===== src/rtl/seg7_scan_ctrl.sv =====
// Multi-digit seven-segment scan controller with start/stop run-mode handshake.
// Define SEG7_LZB_EN to enable leading-zero blanking.
module seg7_scan_ctrl #(
    parameter int          NDIG     = 4,
    parameter int          SCAN_DIV = 1000,
    parameter logic [6:0]  ESEG     = 7'b1111100
) (
    input  logic              clk,
    input  logic              rst,
    input  logic              start,
    input  logic              stop,
    input  logic              load,
    input  logic [4*NDIG-1:0] value,
    input  logic [NDIG-1:0]   inval,
    output logic [1:0]        mode,
    output logic [6:0]        seg,
    output logic [NDIG-1:0]   an,
    output logic              frame_done
);

    localparam int IW = (NDIG > 1) ? $clog2(NDIG) : 1;
    localparam int CW = $clog2(SCAN_DIV);
    localparam logic [IW-1:0] LAST_IDX = IW'(NDIG - 1);
    localparam logic [CW-1:0] CNT_MAX  = CW'(SCAN_DIV - 1);

    localparam logic [1:0] MODE_IDLE = 2'd0;
    localparam logic [1:0] MODE_RUN  = 2'd1;
    localparam logic [1:0] MODE_STOP = 2'd2;

    logic [1:0]        r_mode;
    logic [CW-1:0]     r_cnt;
    logic [IW-1:0]     r_idx;
    logic [4*NDIG-1:0] r_shadow_val;
    logic [NDIG-1:0]   r_shadow_inv;
    logic [4*NDIG-1:0] r_disp_val;
    logic [NDIG-1:0]   r_disp_inv;
    logic [6:0]        r_seg;
    logic [NDIG-1:0]   r_an;
    logic              r_frame_done;

    logic              w_active;
    logic              w_slot_end;
    logic              w_boundary;
    logic [3:0]        w_nib;
    logic              w_inv;
    logic              w_blank_cur;
    logic [6:0]        w_hex;
    logic [6:0]        w_seg;
    logic [NDIG-1:0]   w_an;

    assign w_active   = (r_mode != MODE_IDLE);
    assign w_slot_end = (r_cnt == CNT_MAX);
    assign w_boundary = w_active && w_slot_end && (r_idx == LAST_IDX);

    assign w_nib = 4'(r_disp_val >> {r_idx, 2'b00});
    assign w_inv = r_disp_inv[r_idx];
    assign w_an  = NDIG'(1) << r_idx;

    always_comb begin
        case (w_nib)
            4'h0:    w_hex = 7'h3F;
            4'h1:    w_hex = 7'h06;
            4'h2:    w_hex = 7'h5B;
            4'h3:    w_hex = 7'h4F;
            4'h4:    w_hex = 7'h66;
            4'h5:    w_hex = 7'h6D;
            4'h6:    w_hex = 7'h7D;
            4'h7:    w_hex = 7'h07;
            4'h8:    w_hex = 7'h7F;
            4'h9:    w_hex = 7'h6F;
            4'hA:    w_hex = 7'h77;
            4'hB:    w_hex = 7'h7C;
            4'hC:    w_hex = 7'h39;
            4'hD:    w_hex = 7'h5E;
            4'hE:    w_hex = 7'h79;
            default: w_hex = 7'h71;
        endcase
    end

`ifdef SEG7_LZB_EN
    logic [NDIG-1:0] w_blank;

    // Walk down from the top digit; blanking stops at the first nonzero or invalid digit.
    always_comb begin
        logic v_run;
        // NOTE: every combinational output gets a default first so no latch is inferred.
        v_run   = 1'b1;
        w_blank = '0;
        for (int i = NDIG - 1; i >= 1; i--) begin
            v_run      = v_run & (r_disp_val[4*i +: 4] == 4'd0) & ~r_disp_inv[i];
            w_blank[i] = v_run;
        end
    end

    assign w_blank_cur = w_blank[r_idx];
`else
    assign w_blank_cur = 1'b0;
`endif

    assign w_seg = w_inv ? ESEG : (w_blank_cur ? 7'd0 : w_hex);

    // NOTE: non-blocking assignments make a load on a boundary edge leave the old shadow in the display.
    always_ff @(posedge clk or posedge rst) begin
        if (rst) begin
            r_mode       <= MODE_IDLE;
            r_cnt        <= '0;
            r_idx        <= '0;
            r_shadow_val <= '0;
            r_shadow_inv <= '0;
            r_disp_val   <= '0;
            r_disp_inv   <= '0;
            r_seg        <= '0;
            r_an         <= '0;
            r_frame_done <= 1'b0;
        end else begin
            if (load) begin
                r_shadow_val <= value;
                r_shadow_inv <= inval;
            end

            r_frame_done <= 1'b0;

            case (r_mode)
                MODE_IDLE: begin
                    if (start) begin
                        r_mode     <= stop ? MODE_STOP : MODE_RUN;
                        r_cnt      <= '0;
                        r_idx      <= '0;
                        r_disp_val <= r_shadow_val;
                        r_disp_inv <= r_shadow_inv;
                    end
                end
                MODE_RUN, MODE_STOP: begin
                    if (w_slot_end) begin
                        r_cnt <= '0;
                        r_idx <= (r_idx == LAST_IDX) ? '0 : r_idx + IW'(1);
                    end else begin
                        r_cnt <= r_cnt + CW'(1);
                    end

                    if (w_boundary) begin
                        r_disp_val   <= r_shadow_val;
                        r_disp_inv   <= r_shadow_inv;
                        r_frame_done <= 1'b1;
                    end

                    if (r_mode == MODE_RUN) begin
                        if (stop) r_mode <= MODE_STOP;
                    end else if (start) begin
                        r_mode <= MODE_RUN;
                    end else if (w_boundary) begin
                        r_mode <= MODE_IDLE;
                    end
                end
                default: r_mode <= MODE_IDLE;
            endcase

            // Outputs trail the scan state by one cycle.
            if (w_active) begin
                r_an  <= w_an;
                r_seg <= w_seg;
            end else begin
                r_an  <= '0;
                r_seg <= '0;
            end
        end
    end

    assign mode       = r_mode;
    assign seg        = r_seg;
    assign an         = r_an;
    assign frame_done = r_frame_done;

endmodule


===== config.mk =====
export PLATFORM = asap7
export DESIGN_NAME = seg7_scan_ctrl
export DESIGN_NICKNAME = d
export VERILOG_FILES = /design/src/rtl/seg7_scan_ctrl.sv
export SDC_FILE = /design/constraint.sdc
export NUM_CORES = 1
export LEC_CHECK = 0
export ABC_AREA = 1
export BUFFER_PORTS_ARGS = -buffer_cell BUFx2_ASAP7_75t_R
export CAP_MARGIN = 25
export CORE_MARGIN = 2.5
export CORE_UTILIZATION = 50
export CORNER = TC
export DETAILED_ROUTE_END_ITERATION = 16
export PLACE_DENSITY = 0.71
export SKIP_CTS_REPAIR_TIMING = 1
export SYNTH_ARGS = -nofsm -noshare
export SYNTH_HDL_FRONTEND = slang
export SYNTH_SLANG_ARGS = --single-unit

===== constraint.sdc =====
# times in ps, capacitances in fF
create_clock -name clk -period 564 [get_ports clk]
set_input_delay 84.6 -clock clk [delete_from_list [all_inputs] [get_ports clk]]
set_output_delay 84.6 -clock clk [all_outputs]
set_load 1 [all_outputs]

==> flow_summary.toml, run 1 <==
[synthesis]
ys_seq_area_share_pct = 47.7
synth.cell_area_um2 = 52.5
synth_commonest_cells = "66 x DFFASRHQNx1, 60 x INVx1, 47 x NOR2x1, 44 x NAND2x1, 36 x OAI21x1"
synth-seq-cells = 66
synth_top_area_share_pct = 47.7
async_reset_ff_share_pct = 100
yosys_warnings = 1
synth_area_leaders = "DFFASRHQNx1 48%, OAI21x1 8.0%, NOR2x1 7.8%"
synth.most_common_cell = "DFFASRHQNx1"
synth_top_cell_by_area = "DFFASRHQNx1"
synth_area_per_cell_um2 = 0.140
synthCells = 374
ys.flop_type = "DFFASRHQNx1"
yosysUniqueCellTypes = 29

[finish]
nets = 504
area_growth_pct = 15.1
n_antenna_cell = 0
layout-drive-gt1-share_pct = 18.6
fin_area_um2 = 60.4

[setup_path]
start_kind = "flop"
crit_path_max_fanout = 40
path_class = "flop to flop"
required_ps = 606
end_kind = "flop"
critPathArrivalTime_ps = 404

[sta]
tightest_slew_ps = 212
setup_viol = 0
final.setup.worst_slack_ps = 202
clock_skew_ps = 6.56
tns_ps = 0
max_freq_mhz = 2760
min_period_ps = 362
fin_crit_sh_pct = 64.1
relSlewSlack_pct = 33.8
holdWs_ps = 33.5
final-max-slew-violation-count = 0
rsz0062_at_grt = "false"
hold_violations = 0

[floorplanning]
boundaryPins = 39
dieArea_um2 = 232
dieWidth_um = 15.2
fp.dieH_um = 15.2
row_count = 37
core_area_um2 = 102
start_util_pct = 51.5

[cts]
cts_inserted_buffers = 9
cts_sinks = 66
path_clk_slew_ps = 36
cts_tree = "built"
clk_path_buf_depth = 2
clk-insertion-delay-late_ps = 63
h-tree-depth = 3
clock_tree.root_cell = "BUFx2"

[place]
gp_congestion = 0.519
port_buffers = 38
dpl_cell_area_um2 = 59.1
hpwl_um = 643
dpl_worst_slack_ps = 209

[min_path]
hp-class = "primary input to flop"

[grt]
grt_max_degree = 49
grt-ovfl-total = 0
grt_pass1_wl_um = 1420
track_usage_pct = 4.58
grt_pass1_vias = 3044

[detailed_routing]
totalWireLength_um = 821
drcViolationCount = 0
first_pass_iters = 3
via_per_inst = 5.64
ant_nets = 0
vias = 3142
wl_per_cell_um = 1.47
drt_iter0_drc = 30

[flow_run]
maxCapViolations = 0

[power]
p_leak_nw = 36.0
ir_drop_v = 0.00332
p_total_w = 0.000480
pwr_density_cell_nw_per_um2 = 7950

[run_status]
outcome = "completed"
-- sequential cells by signal, indices dropped and copies added, names as in the netlist --
register      count
mode              2
r_shadow_inv      4
r_shadow_val     16
seg               7
frame_done        1
r_cnt            10
r_disp_inv        4
r_idx             2
r_disp_val       16
an                4
-- cells by family after synthesis --
logic type | after synthesis | share of synthesized area, %
AND/OR/NAND/NOR | 129 | 23.2
AO/OA/AOI/OAI | 95 | 19.5
buffers and inverters | 80 | 8.59
flip-flops | 66 | 47.7
XOR/XNOR | 3 | 0.917
other | 1 | 0.0834
-- final timing paths --
check | start | to | slack (ps) | cells after the start
worst max-delay path | r_idx[1] | r_disp_val[14] | 202 | 7
worst min-delay path | value[3] | r_shadow_val[3] | 33 | 2
worst max register to register | r_idx[1] | r_disp_val[14] | 202 | 7
worst min register to register | r_shadow_val[15] | r_disp_val[15] | 52 | 1
max in group asynchronous | rst | r_disp_val[11] | 389 | 3
min in group asynchronous | rst | r_shadow_val[1] | 61 | 2
-- where the power goes --
part | total (W) | switching [W] | leakage [nW] | internal [W]
Sequential | 0.000189 | 0.0000258 | 10.9 | 0.000164
Combinational | 0.000213 | 0.000133 | 23.8 | 0.0000801
Clock | 0.0000777 | 0.0000495 | 1.35 | 0.0000282
Total | 0.000480 | 0.000208 | 36.0 | 0.000272
-- layout by cell type, fill, tap and decap left out, types with 2 or more instances in the layout --
cell type | netlist | routed
TIEHIx1 | 1 | 66
INVx1 | 60 | 59
NOR2x2 | 7 | 7
NAND2x1 | 44 | 44
AO21x1 | 31 | 31
XOR2x2 | 3 | 3
INVx4 | 0 | 2
AOI21x1 | 22 | 22
OAI21x1 | 36 | 36
AND2x2 | 5 | 5
AO32x1 | 2 | 2
INVx2 | 7 | 8
NAND2x2 | 6 | 6
NOR2x1 | 47 | 47
INVx3 | 1 | 3
DFFASRHQNx1 | 66 | 66
BUFx2 | 4 | 48
AND3x1 | 12 | 12
BUFx3 | 3 | 3
OR3x1 | 4 | 4
-- area by class of cell --
| cell class | instances | area, um2 |
|---|---|---|
| Fill cell | 566 | 41.6 |
| Sequential cell | 66 | 25.0 |
| Multi-Input combinational cell | 227 | 22.9 |
| Inverter | 68 | 3.12 |
| Timing Repair Buffer | 41 | 3.03 |
| Tie cell | 66 | 2.89 |
| Tap cell | 74 | 2.16 |
| Clock buffer | 11 | 0.933 |
| Clock inverter | 4 | 0.321 |
-- through the flow --
stage	instances	utilization, %
global route	557	59.2
floorplan	439	-
finish	557	59.2
detailed placement	542	58.0
CTS	557	59.2
global placement	542	58.0
-- critical path: stages (launching register included) --
cell and delay (ps):
DFFASRHQNx1 116, NOR2x1 38, NAND2x1 28, NOR3x1 24, AOI21x1 16, BUFx3 72, NAND2x1 25, OAI21x1 12
-- metal layers --
| metal | GRT usage, % | wire length [um] | vias up |
|---|---|---|---|
| M7 | 0 | 0 | - |
| M1 | - | - | 1308 |
| M5 | 1.41 | 19 | 0 |
| M4 | 2.13 | 67 | 20 |
| M2 | 10.2 | 342 | 1718 |
| M3 | 8.74 | 391 | 96 |
| M6 | 0 | 0 | 0 |
Power figures use the tool's default switching activity.
==> run 2, diff against run 1 <==
- PLACE_DENSITY: 0.71 -> 0.74
- clock period: 564 -> 300 ps (I/O delays scaled with it)
==> run 2 against run 1 <==
First-iteration DRC count rose by 80%. Flip-flop and latch count is the same. Core utilization increased by 3.3 points. Clock power up 110%. Sequential power rose by 86%. Critical path depth increased by 2. Critical path type unchanged. Non-clock buffer count grew 35. Hold slack worse by 27 ps. Largest power group unchanged. Clock-buffer cell count grew 2. Combinational power increased by 100%.
==> flow_summary.toml, run 2 (synthesis results as in run 1) <==
[grt]
grt-ovfl-total = 0
grt_pass1_vias = 3031
track_usage_pct = 4.59
grt_pass1_wl_um = 1410
grt_max_degree = 32

[setup_path]
path_cells = "NOR2x2, NAND2x2, INVx1, NAND2x1, NOR3x1, AOI21x1, BUFx10, BUFx4f, OAI21x1"
start_kind = "flop"
required_ps = 343
end_kind = "flop"
path_class = "flop to flop"
critPathArrivalTime_ps = 336
slowest_stage = "DFFASRHQNx1"
cpPeakStageDelay_ps = 80
crit_path_max_fanout = 27

[detailed_routing]
wl_per_cell_um = 1.41
ant_nets = 0
totalWireLength_um = 836
drcViolationCount = 0
first_pass_iters = 4
via_per_inst = 5.54
vias = 3285
drt_iter0_drc = 54

[cts]
clk-insertion-delay-late_ps = 63
clk_path_buf_depth = 2
cts_inserted_buffers = 9
cts_sinks = 66
h-tree-depth = 3
clock_tree.root_cell = "BUFx2"
path_clk_slew_ps = 34
cts_tree = "built"

[floorplanning]
row_count = 37
start_util_pct = 51.5
dieWidth_um = 15.2
dieArea_um2 = 232
boundaryPins = 39
fp.dieH_um = 15.2
core_area_um2 = 102

[finish]
mostFrequentLayoutCells = "69 x BUFx2, 66 x DFFASRHQNx1, 66 x TIEHIx1"
fin_area_um2 = 63.7
layout-drive-gt1-share_pct = 24.3
fin_util_pct = 62.5
area_growth_pct = 21.5
layout_commonest_cell = "BUFx2"
reg.largest.list = "r_disp_val: 16 flops, r_shadow_val: 16 flops, r_cnt: 10 flops"
n_antenna_cell = 0
nets = 539

[sta]
setup_viol = 0
hold_violations = 0
relSlewSlack_pct = 58.3
tns_ps = 0
max_freq_mhz = 3410
tightest_slew_ps = 134
clock_skew_ps = 5.97
final-max-slew-violation-count = 0
rsz0062_at_grt = "false"
min_period_ps = 293
fin_crit_sh_pct = 97.6

[power]
ir_drop_v = 0.00569
p_leak_nw = 40.6
pwr_density_cell_nw_per_um2 = 14900
p_total_w = 0.000948

[place]
hpwl_um = 665
dpl_cell_area_um2 = 60.6
port_buffers = 38
gp_congestion = 0.530

[run_status]
outcome = "completed"

[flow_run]
maxCapViolations = 0

[min_path]
hp-class = "primary input to asynchronous set/reset pin"
## run 2: cell types whose count changed in the layout (fill, tap and decap cells not counted)
cell    delta
BUFx8      +2
INVx3      -1
BUFx4f     +1
BUFx6f     +3
BUFx10     +1
BUFx3      +9
BUFx2     +21
## run 2: critical path, delay by kind of cell, from the launching register on
family | cells | cell delay (ps)
buffers and inverters | 3 | 80
and+or+nand+nor | 4 | 71
AOI/OAI and AO/OA | 2 | 30
DFF | 1 | 80
## run 2: worst paths after layout
| check | startpoint | end | slack [ps] | depth (start not counted) |
|---|---|---|---|---|
| hold reg to reg | r_shadow_inv[0] | r_disp_inv[0] | 50 | 1 |
| max in group asynchronous | rst | r_shadow_val[8] | 205 | 3 |
| min in group clk | start | mode[1] | 8 | 3 |
| setup / recovery | r_cnt[1] | r_disp_val[7] | 7 | 9 |
| hold / removal | rst | r_shadow_inv[1] | 6 | 2 |
| setup reg to reg | r_cnt[1] | r_disp_val[7] | 7 | 9 |
## run 2: layer usage
layer  wire length, um  global-route usage (%)
M7                   0                       0
M3                 395                    8.38
M4                  69                    2.28
M5                  24                    1.74
M6                   0                       0
M2                 347                    10.2
## run 2: final cells by class
type | instances | area (um2)
Sequential cell | 66 | 25.0
Multi-Input combinational cell | 227 | 22.9
Timing Repair Buffer | 76 | 6.11
Clock buffer | 13 | 1.28
Tap cell | 74 | 2.16
Clock inverter | 3 | 0.248
Inverter | 68 | 3.12
Fill cell | 554 | 38.2
Tie cell | 66 | 2.89
## run 2: power breakdown
group	switching (W)	total [W]	internal, W
registers	0.0000446	0.000352	0.000308
logic	0.000259	0.000429	0.000169
clock network	0.0000932	0.000167	0.0000737
## run 2: through the flow
| stage | setup WS (ps) | std cells | hold slack (ps) |
|---|---|---|---|
| after global routing | 0.617 | 593 | 3.89 |
| after global placement | 18.4 | 555 | 57.2 |
| final | 7.13 | 593 | 6.26 |
| after detailed placement | 13.2 | 555 | 57.2 |
| after CTS | 8.05 | 571 | -7.46 |
| after floorplan | 23.1 | 439 | 51.6 |
==> run 3, diff against run 2 <==
- CORE_UTILIZATION: 50 -> 54
- CTS_CLUSTER_SIZE: default -> 40
- PLACE_DENSITY: 0.74 -> 0.78
- clock period: 300 -> 251 ps (I/O delays scaled with it)
==> run 3 against run 2 <==
Worst setup slack got worse by 37 ps. The run now ends with negative setup slack unresolved. Critical path type unchanged. Power is 32% higher. Cell area grew 12%. Largest cell class unchanged. Final cell count is 11% higher. Flip-flop and latch count is the same. Via count rose by 12%. Register-to-register slack worse by 37 ps. Non-clock buffer count grew 72. Sequential share of layout area down 4.1 points. Largest power group unchanged. Global-route usage rose by 0.54 points. Hold slack worse by 0.60 ps. Sequential power grew 20%.
==> flow_summary.toml, run 3 (synthesis results as in run 1) <==
[run_status]
outcome = "complete, but fails checks"
violations = "negative setup slack"

[finish]
mostFrequentLayoutCells = "83 x BUFx2, 66 x DFFASRHQNx1, 66 x TIEHIx1"
area_growth_pct = 35.6
layout-drive-gt1-share_pct = 36.4
fin_area_um2 = 71.2
n_antenna_cell = 0
reg.largest.list = "r_disp_val: 16 flops, r_shadow_val: 16 flops, r_cnt: 10 flops"
layout_commonest_cell = "BUFx2"
nets = 611

[min_path]
hp-start = "value[15]"
min_delay_path_depth = 3
hp-class = "primary input to flop"
holdPathEnd = "r_shadow_val[15]"

[floorplanning]
fp.dieH_um = 14.9
dieArea_um2 = 221
dieWidth_um = 14.9
boundaryPins = 39
core_area_um2 = 92.4
row_count = 35
start_util_pct = 56.8

[setup_path]
r2r_cells = 9
start_kind = "flop"
cp_num_buf_inv = 2
path_cells = "BUFx10, BUFx3, NOR2x2, OAI21x1, NAND2x1, OAI21x1, NAND2x1, OAI21x1, AOI21x1"
path_class = "flop to flop"
critPathArrivalTime_ps = 324
worst-path-stages = 9
crit_path_max_fanout = 10
end_kind = "flop"
required_ps = 294
critPathTopFamily = "flip-flops"
ff2ff_setup_slack_ps = -29
worst_path_most_repeated_cell = "OAI21x1"
r2r_start = "r_idx[0]"
slowest_stage = "DFFASRHQNx1"
rr_endpoint = "seg[5]"
cpPeakStageDelay_ps = 74

[grt]
track_usage_pct = 5.14
grt_pass1_vias = 3376
grt-ovfl-total = 0
grt_max_degree = 67
grt_pass1_wl_um = 1540

[detailed_routing]
m4_length_um = 81
wl_per_cell_um = 1.48
wl_m3_um = 512
ant_nets = 0
first_pass_iters = 4
drcViolationCount = 0
drt-m2-wl_um = 363
totalWireLength_um = 976
drt_iter0_drc = 54
vias = 3687
via_per_inst = 5.59

[sta]
max_freq_mhz = 3570
rsz0062_at_grt = "true"
clock_skew_ps = 5.64
min_period_ps = 280
setup_viol = 33
final-max-slew-violation-count = 0
hold_violations = 0
fin_crit_sh_pct = 112
holdWs_ps = 5.66
tns_ps = -715
relSlewSlack_pct = 66.9
final.setup.worst_slack_ps = -29.5
tightest_slew_ps = 106

[place]
hpwl_um = 722
gp_congestion = 0.524
port_buffers = 38
dpl_cell_area_um2 = 63.9

[power]
ir_drop_v = 0.00627
pwr_density_cell_nw_per_um2 = 17600
p_leak_nw = 53.7

[cts]
clk-insertion-delay-late_ps = 63
path_clk_slew_ps = 34
cts_sinks = 66
clk_path_buf_depth = 2
h-tree-depth = 3
cts_inserted_buffers = 9
clock_tree.root_cell = "BUFx2"
cts_tree = "built"

[flow_run]
maxCapViolations = 0
[run 3: changes by cell type in the layout (fill, tap and decap cells not counted), sizes merged]
cell,delta
BUF,+71
[run 3: report_power, final]
group | switching (W) | leakage, nW | internal (W)
registers | 0.0000538 | 10.9 | 0.000368
clock network | 0.000111 | 1.60 | 0.0000786
logic | 0.000348 | 41.2 | 0.000294
[run 3: how the worst max path moves through the flow]
stage                     end      from  slack (ps)
6_report               seg[5]  r_idx[0]         -29
2_1_floorplan          seg[5]  r_idx[0]         -23
3_5_place_dp           seg[5]  r_idx[0]         -30
5_1_grt        r_disp_val[15]  r_idx[0]         -43
3_3_place_gp           seg[5]  r_idx[0]         -22
4_1_cts                seg[5]  r_idx[0]         -34
[run 3: cell type report]
type / count / area (um2)
multi-input combinational: 227 / 23.5
timing repair buffer: 148 / 13.1
inverter: 68 / 3.31
tie: 66 / 2.89
clock inverter: 3 / 0.262
fill: 449 / 21.2
tap: 70 / 2.04
sequential: 66 / 25.0
clock buffer: 12 / 1.14
[run 3: tightest hold or removal path, stage by stage]
cell,delay [ps]
BUFx2,15
BUFx2,17
AO21x1,19
[run 3: per-layer routing]
layer | vias up | part of all wire (%) | GRT usage (%)
M1 | 1522 | - | -
M2 | 1989 | 37 | 11.1
M3 | 153 | 52 | 9.99
M4 | 23 | 8.3 | 2.34
M5 | 0 | 1.8 | 1.60
M6 | 0 | 0 | 0
M7 | - | 0 | 0
[run 3: stage by stage]
stage	utilization, %	power, W	cells	setup WS [ps]
after floorplan	-	0.000862	439	-23.3
after global placement	69.2	0.00101	586	-22.4
after CTS	70.7	0.00120	601	-34.3
final	77.1	0.00125	660	-29.5
after global routing	77.1	0.00131	660	-43.0
after detailed placement	69.2	0.00102	586	-30.5
